File: src/rtl/fineps_sweep_controller.sv
// Fine-phase-shift sequencer: walks the tracked MMCM phase position one incr/decr step
// at a time towards an absolute or relative target, with lock gating, abort and step timeout.
module fineps_sweep_controller #(
    parameter int INT_POS_WIDTH      = 16,
    parameter int INT_TIMEOUT_CYCLES = 1023,
    parameter int INT_SETTLE_CYCLES  = 16
) (
    input  logic                            in_clk,
    input  logic                            in_rst_n,
    input  logic                            in_cmd_valid,
    output logic                            out_cmd_ready,
    input  logic                            in_cmd_relative,
    input  logic signed [INT_POS_WIDTH-1:0] in_cmd_value,
    input  logic                            in_abort,
    input  logic                            in_locked,
    input  logic                            in_fineps_dready,
    output logic                            out_fineps_valid,
    output logic                            out_fineps_incr,
    output logic                            out_fineps_decr,
    output logic signed [INT_POS_WIDTH-1:0] out_position,
    output logic                            out_busy,
    output logic                            out_done,
    output logic                            out_error
);

    localparam int W       = INT_POS_WIDTH;
    localparam int CNT_MAX = (INT_TIMEOUT_CYCLES > INT_SETTLE_CYCLES) ? INT_TIMEOUT_CYCLES : INT_SETTLE_CYCLES;
    localparam int CNT_W   = (CNT_MAX > 1) ? $clog2(CNT_MAX + 1) : 1;

    localparam logic [CNT_W-1:0]    CNT_ZERO    = {CNT_W{1'b0}};
    localparam logic [CNT_W-1:0]    CNT_ONE     = CNT_W'(1'b1);
    localparam logic [CNT_W-1:0]    TMO_LAST    = CNT_W'(INT_TIMEOUT_CYCLES - 1);
    localparam logic [CNT_W-1:0]    SETTLE_LAST = CNT_W'((INT_SETTLE_CYCLES > 0) ? (INT_SETTLE_CYCLES - 1) : 0);
    localparam logic signed [W-1:0] POS_ONE     = W'(1'b1);
    localparam logic signed [W-1:0] POS_MAX     = {1'b0, {(W-1){1'b1}}};
    localparam logic signed [W-1:0] POS_MIN     = {1'b1, {(W-1){1'b0}}};

    typedef enum logic [2:0] {
        ST_IDLE      = 3'd0,
        ST_CHECK     = 3'd1,
        ST_ISSUE     = 3'd2,
        ST_WAIT_DONE = 3'd3,
        ST_SETTLE    = 3'd4,
        ST_ERROR     = 3'd5
    } state_t;

    state_t                state_q, state_d;
    logic signed [W-1:0]   pos_q, pos_d;
    logic signed [W-1:0]   tgt_q, tgt_d;
    logic [CNT_W-1:0]      cnt_q, cnt_d;
    logic                  abort_q, abort_d;
    logic                  err_q, err_d;
    logic                  done_q, done_d;
    logic                  valid_q, valid_d;
    logic                  incr_q, incr_d;
    logic                  decr_q, decr_d;
    logic                  ready_q, ready_d;
    logic                  busy_q, busy_d;
    logic                  busy_s;
    logic                  step_up_s;
    logic                  next_up_s;

    // Relative targets are summed one bit wider and clamped so a large delta never wraps.
    function automatic logic signed [W-1:0] sat_add(input logic signed [W-1:0] a,
                                                     input logic signed [W-1:0] b);
        logic [W:0] sum;
        sum = {a[W-1], a} + {b[W-1], b};
        if (sum[W] != sum[W-1]) begin
            sat_add = sum[W] ? POS_MIN : POS_MAX;
        end else begin
            sat_add = sum[W-1:0];
        end
    endfunction

    // Next-state and next-output computation for the sweep sequencer.
    always_comb begin
        state_d   = state_q;
        pos_d     = pos_q;
        tgt_d     = tgt_q;
        cnt_d     = cnt_q;
        err_d     = err_q;
        busy_s    = (state_q != ST_IDLE) && (state_q != ST_ERROR);
        step_up_s = (tgt_q > pos_q);
        if (busy_s && in_abort) begin
            abort_d = 1'b1;
        end else begin
            abort_d = abort_q;
        end

        case (state_q)
            ST_IDLE, ST_ERROR: begin
                if (in_cmd_valid) begin
                    tgt_d   = in_cmd_relative ? sat_add(pos_q, in_cmd_value) : in_cmd_value;
                    err_d   = 1'b0;
                    abort_d = 1'b0;
                    state_d = ST_CHECK;
                end else begin
                    state_d = state_q;
                end
            end
            ST_CHECK: begin
                // done_q already holds "position == target or abort latched" for this cycle.
                if (done_q) begin
                    abort_d = 1'b0;
                    state_d = ST_IDLE;
                end else if (in_locked && in_fineps_dready) begin
                    state_d = ST_ISSUE;
                end else begin
                    state_d = ST_CHECK;
                end
            end
            ST_ISSUE: begin
                cnt_d   = CNT_ZERO;
                state_d = ST_WAIT_DONE;
            end
            ST_WAIT_DONE: begin
                // cnt_q == 0 is the blanking cycle while the synthesizer drops dready.
                if ((cnt_q != CNT_ZERO) && in_fineps_dready) begin
                    pos_d   = step_up_s ? (pos_q + POS_ONE) : (pos_q - POS_ONE);
                    cnt_d   = CNT_ZERO;
                    state_d = (INT_SETTLE_CYCLES > 0) ? ST_SETTLE : ST_CHECK;
                end else if (cnt_q >= TMO_LAST) begin
                    err_d   = 1'b1;
                    state_d = ST_ERROR;
                end else begin
                    cnt_d   = cnt_q + CNT_ONE;
                end
            end
            ST_SETTLE: begin
                if (cnt_q >= SETTLE_LAST) begin
                    cnt_d   = CNT_ZERO;
                    state_d = ST_CHECK;
                end else begin
                    cnt_d   = cnt_q + CNT_ONE;
                end
            end
            default: begin
                state_d = ST_IDLE;
            end
        endcase

        next_up_s = (tgt_d > pos_d);
        done_d    = (state_d == ST_CHECK) && ((pos_d == tgt_d) || abort_d);
        valid_d   = (state_d == ST_ISSUE);
        incr_d    = valid_d && next_up_s;
        decr_d    = valid_d && !next_up_s;
        ready_d   = (state_d == ST_IDLE) || (state_d == ST_ERROR);
        busy_d    = !ready_d;
    end

    // State, position and registered outputs.
    always_ff @(posedge in_clk or negedge in_rst_n) begin
        if (!in_rst_n) begin
            state_q <= ST_IDLE;
            pos_q   <= {W{1'b0}};
            tgt_q   <= {W{1'b0}};
            cnt_q   <= CNT_ZERO;
            abort_q <= 1'b0;
            err_q   <= 1'b0;
            done_q  <= 1'b0;
            valid_q <= 1'b0;
            incr_q  <= 1'b0;
            decr_q  <= 1'b0;
            ready_q <= 1'b1;
            busy_q  <= 1'b0;
        end else begin
            state_q <= state_d;
            pos_q   <= pos_d;
            tgt_q   <= tgt_d;
            cnt_q   <= cnt_d;
            abort_q <= abort_d;
            err_q   <= err_d;
            done_q  <= done_d;
            valid_q <= valid_d;
            incr_q  <= incr_d;
            decr_q  <= decr_d;
            ready_q <= ready_d;
            busy_q  <= busy_d;
        end
    end

    assign out_cmd_ready    = ready_q;
    assign out_busy         = busy_q;
    assign out_fineps_valid = valid_q;
    assign out_fineps_incr  = incr_q;
    assign out_fineps_decr  = decr_q;
    assign out_position     = pos_q;
    assign out_done         = done_q;
    assign out_error        = err_q;

endmodule

File: config.mk
export PLATFORM = ihp-sg13g2
export DESIGN_NAME = fineps_sweep_controller
export DESIGN_NICKNAME = d
export VERILOG_FILES = /design/src/rtl/fineps_sweep_controller.sv
export SDC_FILE = /design/constraint.sdc
export NUM_CORES = 1
export LEC_CHECK = 0
export ABC_AREA = 1
export ABC_CLOCK_PERIOD_IN_PS = 7000
export BUFFER_PORTS_ARGS = -buffer_cell sg13g2_buf_2
export CAP_MARGIN = 20
export CELL_PAD_IN_SITES_DETAIL_PLACEMENT = 1
export CELL_PAD_IN_SITES_GLOBAL_PLACEMENT = 2
export CORE_AREA = 18 18 168 171
export CTS_CLUSTER_DIAMETER = 60
export DETAILED_ROUTE_END_ITERATION = 7
export DIE_AREA = 0 0 186 189
export HOLD_SLACK_MARGIN = 0.08
export PLACE_DENSITY_LB_ADDON = 0.1
export RECOVER_POWER = 100
export SETUP_SLACK_MARGIN = 0.4
export SLEW_MARGIN = 20
export SYNTH_ARGS = -nofsm -noshare
export SYNTH_HDL_FRONTEND = slang
export SYNTH_SLANG_ARGS = --single-unit
File: constraint.sdc
create_clock -name in_clk -period 7 [get_ports in_clk]
set_input_delay 1.75 -clock in_clk [delete_from_list [all_inputs] [get_ports in_clk]]
set_output_delay 1.75 -clock in_clk [all_outputs]
set_load 0.05 [all_outputs]
Word level (Yosys, flattened, before mapping)
Index checks and enable logic that the tools add are counted.
{ "totals": {"reg_bits": 53, "inputBits": 23, "output_inout_bits": 23, "wordCells": 82} }
{ "classes": {"n_addsub": 4, "n_lt_le_gt_ge": 4, "eq_ne": 15, "mux": 27, "reduce_logical": 20} }
{ "op_table": {"columns": ["op", "count"], "rows": [
  ["two-way mux 16 bit", 8],
  ["> comparator 16 bit", 2],
  ["two-way mux 10 bit", 3],
  ["one-hot mux 10 bit (3 select lines)", 1],
  ["adder 16 x 16 -> 17 bit", 1],
  ["adder 16 x 2 -> 16 bit (second input constant)", 1],
  ["equality test 16 bit", 1],
  ["subtractor 16 x 2 -> 16 bit (second input constant)", 1],
  ["one-hot mux 3 bit (5 select lines)", 1],
  ["two-way mux 3 bit", 4],
  ["adder 10 x 1 -> 10 bit (second input constant)", 1],
  [">= comparator 10 bit (second input constant)", 1],
  [">= comparator 10 x 4 -> 1 bit (second input constant)", 1],
  ["nonzero test 10 bit", 1],
  ["equality test 3 x 2 -> 1 bit (second input constant)", 3],
  ["equality test 3 bit (second input constant)", 3],
  ["logical AND 1 bit", 7],
  ["equality test 3 x 1 -> 1 bit (second input constant)", 2],
  ["zero test 3 bit", 2],
  ["two-way mux 1 bit", 6],
  ["!= test 2 bit (second input constant)", 3],
  ["!= test 3 bit (second input constant)", 2],
  ["nonzero test 3 bit", 2],
  ["two-way mux 2 bit", 2],
  ["other kinds (8)", 11]
]} }

Longest topological paths before layout
Gate-level depths: netlist of run 1.
{ "logic_depth": {"ltp_word": 9, "mapped_depth": 40} }

Worst setup path before layout of run 1
OpenSTA, ideal clock, no wires.
{ "synth_timing": {"path_type": "in2reg", "start": "input in_cmd_value[3]", "end": "register done_q (netlist: out_done)", "setup_ps": 120, "arrival_time_ps": 3882, "required_ps": 6880, "setup_slack_ps": 2999, "path_stages": 30, "n_path_buf": 2, "path_cell_list": "nand2_1 -> nor2b_1 -> nand3_1 -> nand2b_2 -> nand3_1 -> nand2b_2 -> nand3_1 -> nand2b_2 -> nand3_1 -> nand2b_2 -> nand3_1 -> nand2b_2 -> nand3_1 -> nand2_1 -> nand2_2 -> nand2b_2 -> buf_4 -> buf_8 -> nand3_1 -> nand2_1 -> a22oi_1 -> xnor2_1 -> nand3_1 -> nor3_2 -> nand2_2 -> nor2_2 -> nand2_2 -> nor3_1 -> a21oi_1 -> nor2b_2"} }
{ "synth_between": {"elab_chain_cells": 9} }
{ "synth_rtl": {"columns": ["element", "line", "rtl"], "rows": [
  ["start: declaration", "13", "input logic signed [INT_POS_WIDTH-1:0] in_cmd_value,"],
  ["adder 16 x 16 -> 17 bit", "67", "sum = {a[W-1], a} + {b[W-1], b};"],
  ["two-way mux 16 bit / != test 1 bit (equally long branches)", "69, 68", null],
  ["two-way mux 16 bit", "68", "if (sum[W] != sum[W-1]) begin"],
  ["two-way mux 16 bit *", "93", "tgt_d = in_cmd_relative ? sat_add(pos_q, in_cmd_value) : in_cmd_value;"],
  ["two-way mux 16 bit *", "92", "if (in_cmd_valid) begin"],
  ["two-way mux 16 bit *", "90", "case (state_q)"],
  ["equality test 16 bit *", "143", "done_d = (state_d == ST_CHECK) && ((pos_d == tgt_d) || abort_d);"],
  ["logical OR 1 bit *", "143", null],
  ["logical AND 1 bit *", "143", null],
  ["named net done_d", "53", "logic done_q, done_d;"],
  ["end signal: assignment", "173", "done_q <= done_d;"],
  ["end: declaration", "53", null]
]} }
The timed path passes the listed nets; every way through them passes the cells marked *.
A chain may end at the register's enable or synchronous reset.

Worst setup path in the final report of run 1
{ "layout_timing": {"start": "input in_cmd_value[0]", "end": "register done_q (netlist: out_done)"} }
Same word-level chain as after synthesis.

==> out/summary.txt, run 1 <==
H-tree depth = 3
first-pass GRT wire length = 31100 µm
detail-routed via count per cell = 5.81
skew final = 0.00596 ns
post-synth cell types = 31
Area growth syn-to-layout = 3.74%
core area = 22600 µm²
# IOs = 46
routed wire length on Metal4 = 139 µm
minimum clock period = 4.57 ns
DR vias = 4423
setup violators final = 0
dpl ws = 2.43 ns
DPL Wire Length = 16000 µm
initial antenna violation count = 0
NumNets Final = 783
RSZ-0062 raised after global routing = false
Die X = 186 µm
clk buf depth = 2
final WL = 19500 µm
# DRC = 0
Seq/Total Area, Yosys = 0.311
CP Class = in2reg
multi-input logic area = 4730 µm²
largest area contributor in the netlist = dfrbpq_1
clock root buffer = buf_8
Synth top area share = 0.311
DRT antenna net count = 0
die height = 189 µm
clk sink count = 53
Slew headroom = 0.760
Seq. cell area = 2600 µm²
post-CTS setup buffers = 0
drt initial violations = 221
CTS tree = built
Net Count, Synth = 726
GP Congestion = 0.477
hold buffer count at cts = 0
n_diodes = 0
fin. max-slew vios = 0
pin count of the biggest net entering global routing = 9
HP Class = reg2reg
final core utilization = 0.383
Post-Syn Instances = 703
Clock Latency Late Sink = 0.19 ns
WP data arrival = 4.64 ns
Tap Count = 0
DRT Metal2 WL = 10200 µm
clock-pin slew on the worst setup and hold paths = 0.03 ns
Post-CTS Resized = 0
worst setup margin = 2.43 ns
Fmax achieved = 0.219 GHz
setup tns final = 0 ns
number of hold violations in the final report = 0
GRT Util Overall = 0.0772
PD cells = 243 nW/µm²
Worst path max stage delay = 0.17 ns
CP Launch Type = primary input
CTS Buf Count = 9
slowest CP cell = buf_1
FF+latch count, synth = 53
Area contributors post-synth = dfrbpq_1, nand2_1, nor2_1
share of layout cells above drive strength 1 = 0.117
IO Port Bufs = 45
Die ar. = 35200 µm²
max-fanout violation count = 0
WHS = 0.303 ns
Yosys warnings = 1
WL Metal3 = 9130 µm
Fillers = 1800
first drt pass iteration count = 4
Overflow after GRT = 0
Routed WL per cell = 25.6 µm
CP most frequent cell = nand3_1
initial core utilization = 0.369
syn avg cell area = 11.9 µm²
CP Data Required Time = 7.06 ns
Post-Syn Area = 8350 µm²
Max Cap Violations = 0
Setup crit end kind = flop
# rows = 40
Max Fanout on Critical Path = 7
maximum VDD drop = 2.92 mV
final period utilization = 0.653
vias in the first global route = 4847
status = completed
Slew @ Worst Pin = 0.601 ns
LEAKAGE = 824 nW
[cell usage in the layout (no fill, tap or decap), types with 4 or more instances in the layout]
| master | n |
|---|---|
| inv_2 | 7 |
| nand2_1 | 165 |
| nand2b_2 | 8 |
| buf_1 | 49 |
| nor2_2 | 10 |
| nor2b_1 | 20 |
| nand2b_1 | 23 |
| a21oi_2 | 4 |
| inv_1 | 91 |
| a21o_1 | 6 |
| nor3_1 | 19 |
| buf_8 | 9 |
| buf_2 | 19 |
| nor2_1 | 79 |
| xor2_1 | 5 |
| nand3_1 | 37 |
| and2_1 | 6 |
| xnor2_1 | 25 |
| dfrbpq_1 | 53 |
| o21ai_1 | 33 |
| a21oi_1 | 47 |
| nand2_2 | 24 |
| a22oi_1 | 6 |
[flip-flops by register name (all words and copies together) (netlist names), 3 cells and up]
| signal | count |
|---|---|
| out_position | 16 |
| cnt_q | 10 |
| state_q | 3 |
| tgt_q | 16 |
[cells in the mapped netlist, drive strengths merged]
| cell | count |
|---|---|
| nand2 | 189 |
| inv | 98 |
| nor2 | 89 |
| dfrbpq | 53 |
| a21oi | 51 |
| nand3 | 37 |
| o21ai | 33 |
| nand2b | 31 |
| xnor2 | 25 |
| nor2b | 23 |
| buf | 22 |
| nor3 | 21 |
| a21o | 6 |
| a22oi | 6 |
| and2 | 6 |
| xor2 | 5 |
| nand4 | 3 |
| nor4 | 3 |
| nand3b | 2 |
[power breakdown]
part / internal (mW) / switching [mW]
Clock: 0.0962 / 0.0849
Combinational: 0.451 / 0.818
Sequential: 0.574 / 0.0840
Total: 1.12 / 0.987
[worst max-delay path, delay by kind of cell]
kind / cells / cell delay, ns
AOI/OAI and AO/OA: 3 / 0.31
and+or+nand+nor: 25 / 2.15
xor gates and xnor gates: 1 / 0.14
buffers and inverters: 3 / 0.29
[through the flow]
step | cells | power (mW) | cell area (µm²)
global route | 761 | 2.30 | 8660
CTS | 761 | 2.16 | 8770
global placement | 749 | 1.94 | 8540
floorplan | 703 | 1.71 | 8350
finish | 761 | 2.11 | 8660
detailed placement | 749 | 1.96 | 8540
[routing by layer]
| layer | up-vias | global-route usage | part of all wire |
|---|---|---|---|
| Metal5 | - | 0 | 0 |
| Metal4 | 0 | 0 | 0.0071 |
| Metal3 | 25 | 0.132 | 0.47 |
| Metal2 | 2051 | 0.181 | 0.52 |
| Metal1 | 2347 | - | - |
[logic make-up (layout without fill, tap and decap cells)]
kind of cell / after synthesis / count (layout) / share of synthesized area
compound gates: 96 / 96 / 0.112
xor+xnor: 30 / 30 / 0.0522
buf+inv: 120 / 178 / 0.116
flops: 53 / 53 / 0.311
simple gates: 404 / 404 / 0.409
[final timing paths]
check	startpoint	end	slack, ns	cells past startpoint
setup reg to reg	out_position[10]	out_done	3.33	31
setup / recovery	in_cmd_value[0]	out_done	2.43	32
min in group asynchronous	in_rst_n	cnt_q[1]	1.85	1
hold / removal	abort_q	abort_q	0.30	2
hold reg to reg	abort_q	abort_q	0.30	2
max in group asynchronous	in_rst_n	out_position[10]	4.14	5
[area by class of cell]
type / instances / share of cell area
sequential: 53 / 0.300
inverter: 98 / 0.0666
clock buffer: 9 / 0.0245
clock inverter: 3 / 0.00189
timing repair buffer: 68 / 0.0610
multi-input combinational: 530 / 0.546
Note: power is estimated with default switching activity, not from simulation.
==> run 2, diff against run 1 <==
ABC_AREA = 0   (was 1)
ABC_CLOCK_PERIOD_IN_PS = 4600   (was 7000)
CORE_AREA = 18 18 173 176   (was 18 18 168 171)
DIE_AREA = 0 0 191 194   (was 0 0 186 189)
clock period = 4.6 ns   (was 7 ns; I/O delays follow)
==> out/summary.txt, run 2 <==
Overflow after GRT = 0 (unchanged)
n_diodes = 0 (unchanged)
setup tns final = 0 ns (unchanged)
status = completed
LEAKAGE = 883 nW (+7.2%)
Post-Syn Instances = 671 (-4.6%)
commonest non-fill, non-tap cells in the layout = buf_1, nor2_1, inv_1
max-fanout violation count = 0 (unchanged)
Setup crit end kind = flop
Fillers = 1806 (+0.33%)
clk buf depth = 2 (unchanged)
Max Fanout on Critical Path = 6 (-1)
DR vias = 4924 (+11%)
CTS tree = built
DRT antenna net count = 0 (unchanged)
CP Class = in2reg
Post-CTS Resized = 0 (unchanged)
hold_sp = cnt_q[9]
r2r worst-path depth = 14 (-55%)
# rows = 41 (+2.5%)
Slew @ Worst Pin = 0.652 ns (+0.0508 ns)
number of hold violations in the final report = 0 (unchanged)
final period utilization = 0.860
maximum VDD drop = 7.93 mV (+170%)
final WL = 23500 µm (+21%)
HP Class = reg2reg
detail-routed via count per cell = 6.80 (+17%)
Hold Crit Depth = 2 (unchanged)
drt initial violations = 341 (+54%)
# DRC = 0 (unchanged)
die height = 194 µm (+2.6%)
first-pass GRT wire length = 36400 µm (+17%)
Slew headroom = 0.740 (-0.0203)
Area growth syn-to-layout = 2.84%
skew final = 0.00615 ns (+0.000185 ns)
PD cells = 249 nW/µm² (+2.5%)
H-tree depth = 3 (unchanged)
Worst R2R End = out_fineps_incr
NumNets Final = 746 (-4.7%)
fin. max-slew vios = 0 (unchanged)
Yosys warnings = 1 (unchanged)
Routed WL per cell = 32.4 µm (+27%)
Hold Path Sink = cnt_q[9]
# IOs = 46 (unchanged)
DRT Metal2 WL = 12900 µm (+26%)
WHS = 0.309 ns (+0.00575 ns)
Net Count, Synth = 694 (-4.4%)
routed wire length on Metal4 = 735 µm (+430%)
most common cell in the synthesized netlist = nor2_1
DPL Wire Length = 19600 µm (+22%)
share of layout cells above drive strength 1 = 0.0456 (-0.0714)
final core utilization = 0.384 (+0.00158)
IO Port Bufs = 45 (unchanged)
Post-Syn Area = 8950 µm² (+7.1%)
Fmax achieved = 0.253 GHz
most frequent cells after synthesis = nor2_1, dfrbpq_1, inv_1, o21ai_1, nand2_1
clock root buffer = buf_8
pin count of the biggest net entering global routing = 9 (unchanged)
post-synth cell types = 37 (+19%)
Die ar. = 37100 µm² (+5.4%)
FF+latch count, synth = 53 (unchanged)
GP Congestion = 0.509 (+6.6%)
placed insts = 712 (-4.9%)
largest area contributor in the netlist = dfrbpq_1
WP data arrival = 4.02 ns (-0.62 ns)
Die X = 191 µm (+2.7%)
CP Data Required Time = 4.66 ns (-2.40 ns)
number of cells in the finished layout apart from fillers = 724 (-4.9%)
vias in the first global route = 5112 (+5.5%)
hold buffer count at cts = 0 (unchanged)
setup violators final = 0 (unchanged)
Top FF cell, synth = dfrbpq_1
GRT Util Overall = 0.0872 (+0.0100)
Tap Count = 0 (unchanged)
post-CTS setup buffers = 0 (unchanged)
Seq/Total Area, Yosys = 0.290 (-0.0207)
clock-pin slew on the worst setup and hold paths = 0.03 ns (about the same)
WL Metal3 = 9900 µm (+8.4%)
initial antenna violation count = 0 (unchanged)
flop2flop setup slack = 1.19 ns (-2.14 ns)
CP Launch Type = primary input
minimum clock period = 3.95 ns
RSZ-0062 raised after global routing = false
CTS Buf Count = 9 (unchanged)
clk sink count = 53 (unchanged)
Synth top area share = 0.290 (-0.0207)
commonest non-fill, non-tap cell in the layout = buf_1
reg-to-reg startpoint = out_position[10]
Clock Latency Late Sink = 0.18 ns (about the same)
Area contributors post-synth = dfrbpq_1, xnor2_1, o21ai_1
core area = 24000 µm² (+5.8%)
first drt pass iteration count = 5 (+1)
syn avg cell area = 13.3 µm² (+12%)
Max Cap Violations = 0 (unchanged)
initial core utilization = 0.374 (+0.00475)
-- run 2: cell types whose count changed in the layout (fill, tap and decap cells not counted), sizes merged, moves of 20 or more --
cell,delta
mux2,+20
inv,-45
or2,+20
nor2,-28
a221oi,+20
nand2,-142
o21ai,+20
-- run 2: how the worst max path moves through the flow --
stage	startpoint	slack, ns	cells after the start	to
5_1_grt	in_cmd_value[13]	0.39	15	out_fineps_incr
2_1_floorplan	in_cmd_value[4]	1.55	15	out_fineps_incr
4_1_cts	in_cmd_value[13]	0.79	15	out_fineps_incr
6_report	in_cmd_value[13]	0.65	15	out_fineps_incr
3_3_place_gp	in_cmd_value[13]	0.74	15	out_fineps_incr
3_5_place_dp	in_cmd_value[13]	0.60	15	out_fineps_incr
-- run 2: area by class of cell --
| type | count | area [µm²] | area share |
|---|---|---|---|
| Multi-Input combinational cell | 523 | 5450 | 0.593 |
| Sequential cell | 53 | 2600 | 0.282 |
| Timing Repair Buffer | 83 | 633 | 0.0688 |
| Inverter | 53 | 288 | 0.0314 |
| Clock buffer | 9 | 212 | 0.0231 |
| Clock inverter | 3 | 16.3 | 0.00177 |
-- run 2: layer usage --
| layer | vias up | share of wire | track usage |
|---|---|---|---|
| Metal1 | 2465 | - | - |
| Metal2 | 2355 | 0.55 | 0.234 |
| Metal3 | 104 | 0.42 | 0.127 |
| Metal4 | 0 | 0.031 | 0.00209 |
| Metal5 | - | 0 | 0 |
-- run 2: logic make-up after synthesis --
group           synth area share
flops                      0.290
simple gates               0.305
compound gates             0.170
xor+xnor                  0.0957
buf+inv                   0.0986
mux                       0.0406
-- run 2: power breakdown --
group / switching [mW] / total [mW] / internal (mW)
clock: 0.115 / 0.261 / 0.146
sequential: 0.0946 / 0.908 / 0.813
combinational: 0.704 / 1.13 / 0.421
total: 0.914 / 2.29 / 1.38
-- run 2: worst max-delay path: stages --
cell and delay, ns:
buf_1 0.12, xor2_1 0.19, nand3_1 0.30, a221oi_1 0.30
nor3_1 0.13, a22oi_1 0.22, buf_1 0.21, nand2_1 0.22
o21ai_1 0.27, nor2_1 0.14, a21oi_1 0.09, and4_1 0.19
nand4_1 0.10, a221oi_1 0.23, and2_1 0.14
-- run 2: metrics by stage --
stage          instance area, µm²  power [mW]  setup slack [ns]
2_1_floorplan                8950        1.77              1.55
3_3_place_gp                 9040        2.04             0.739
3_5_place_dp                 9040        2.05             0.595
4_1_cts                      9270        2.32             0.791
5_1_grt                      9200        2.46             0.393
6_report                     9200        2.29             0.646
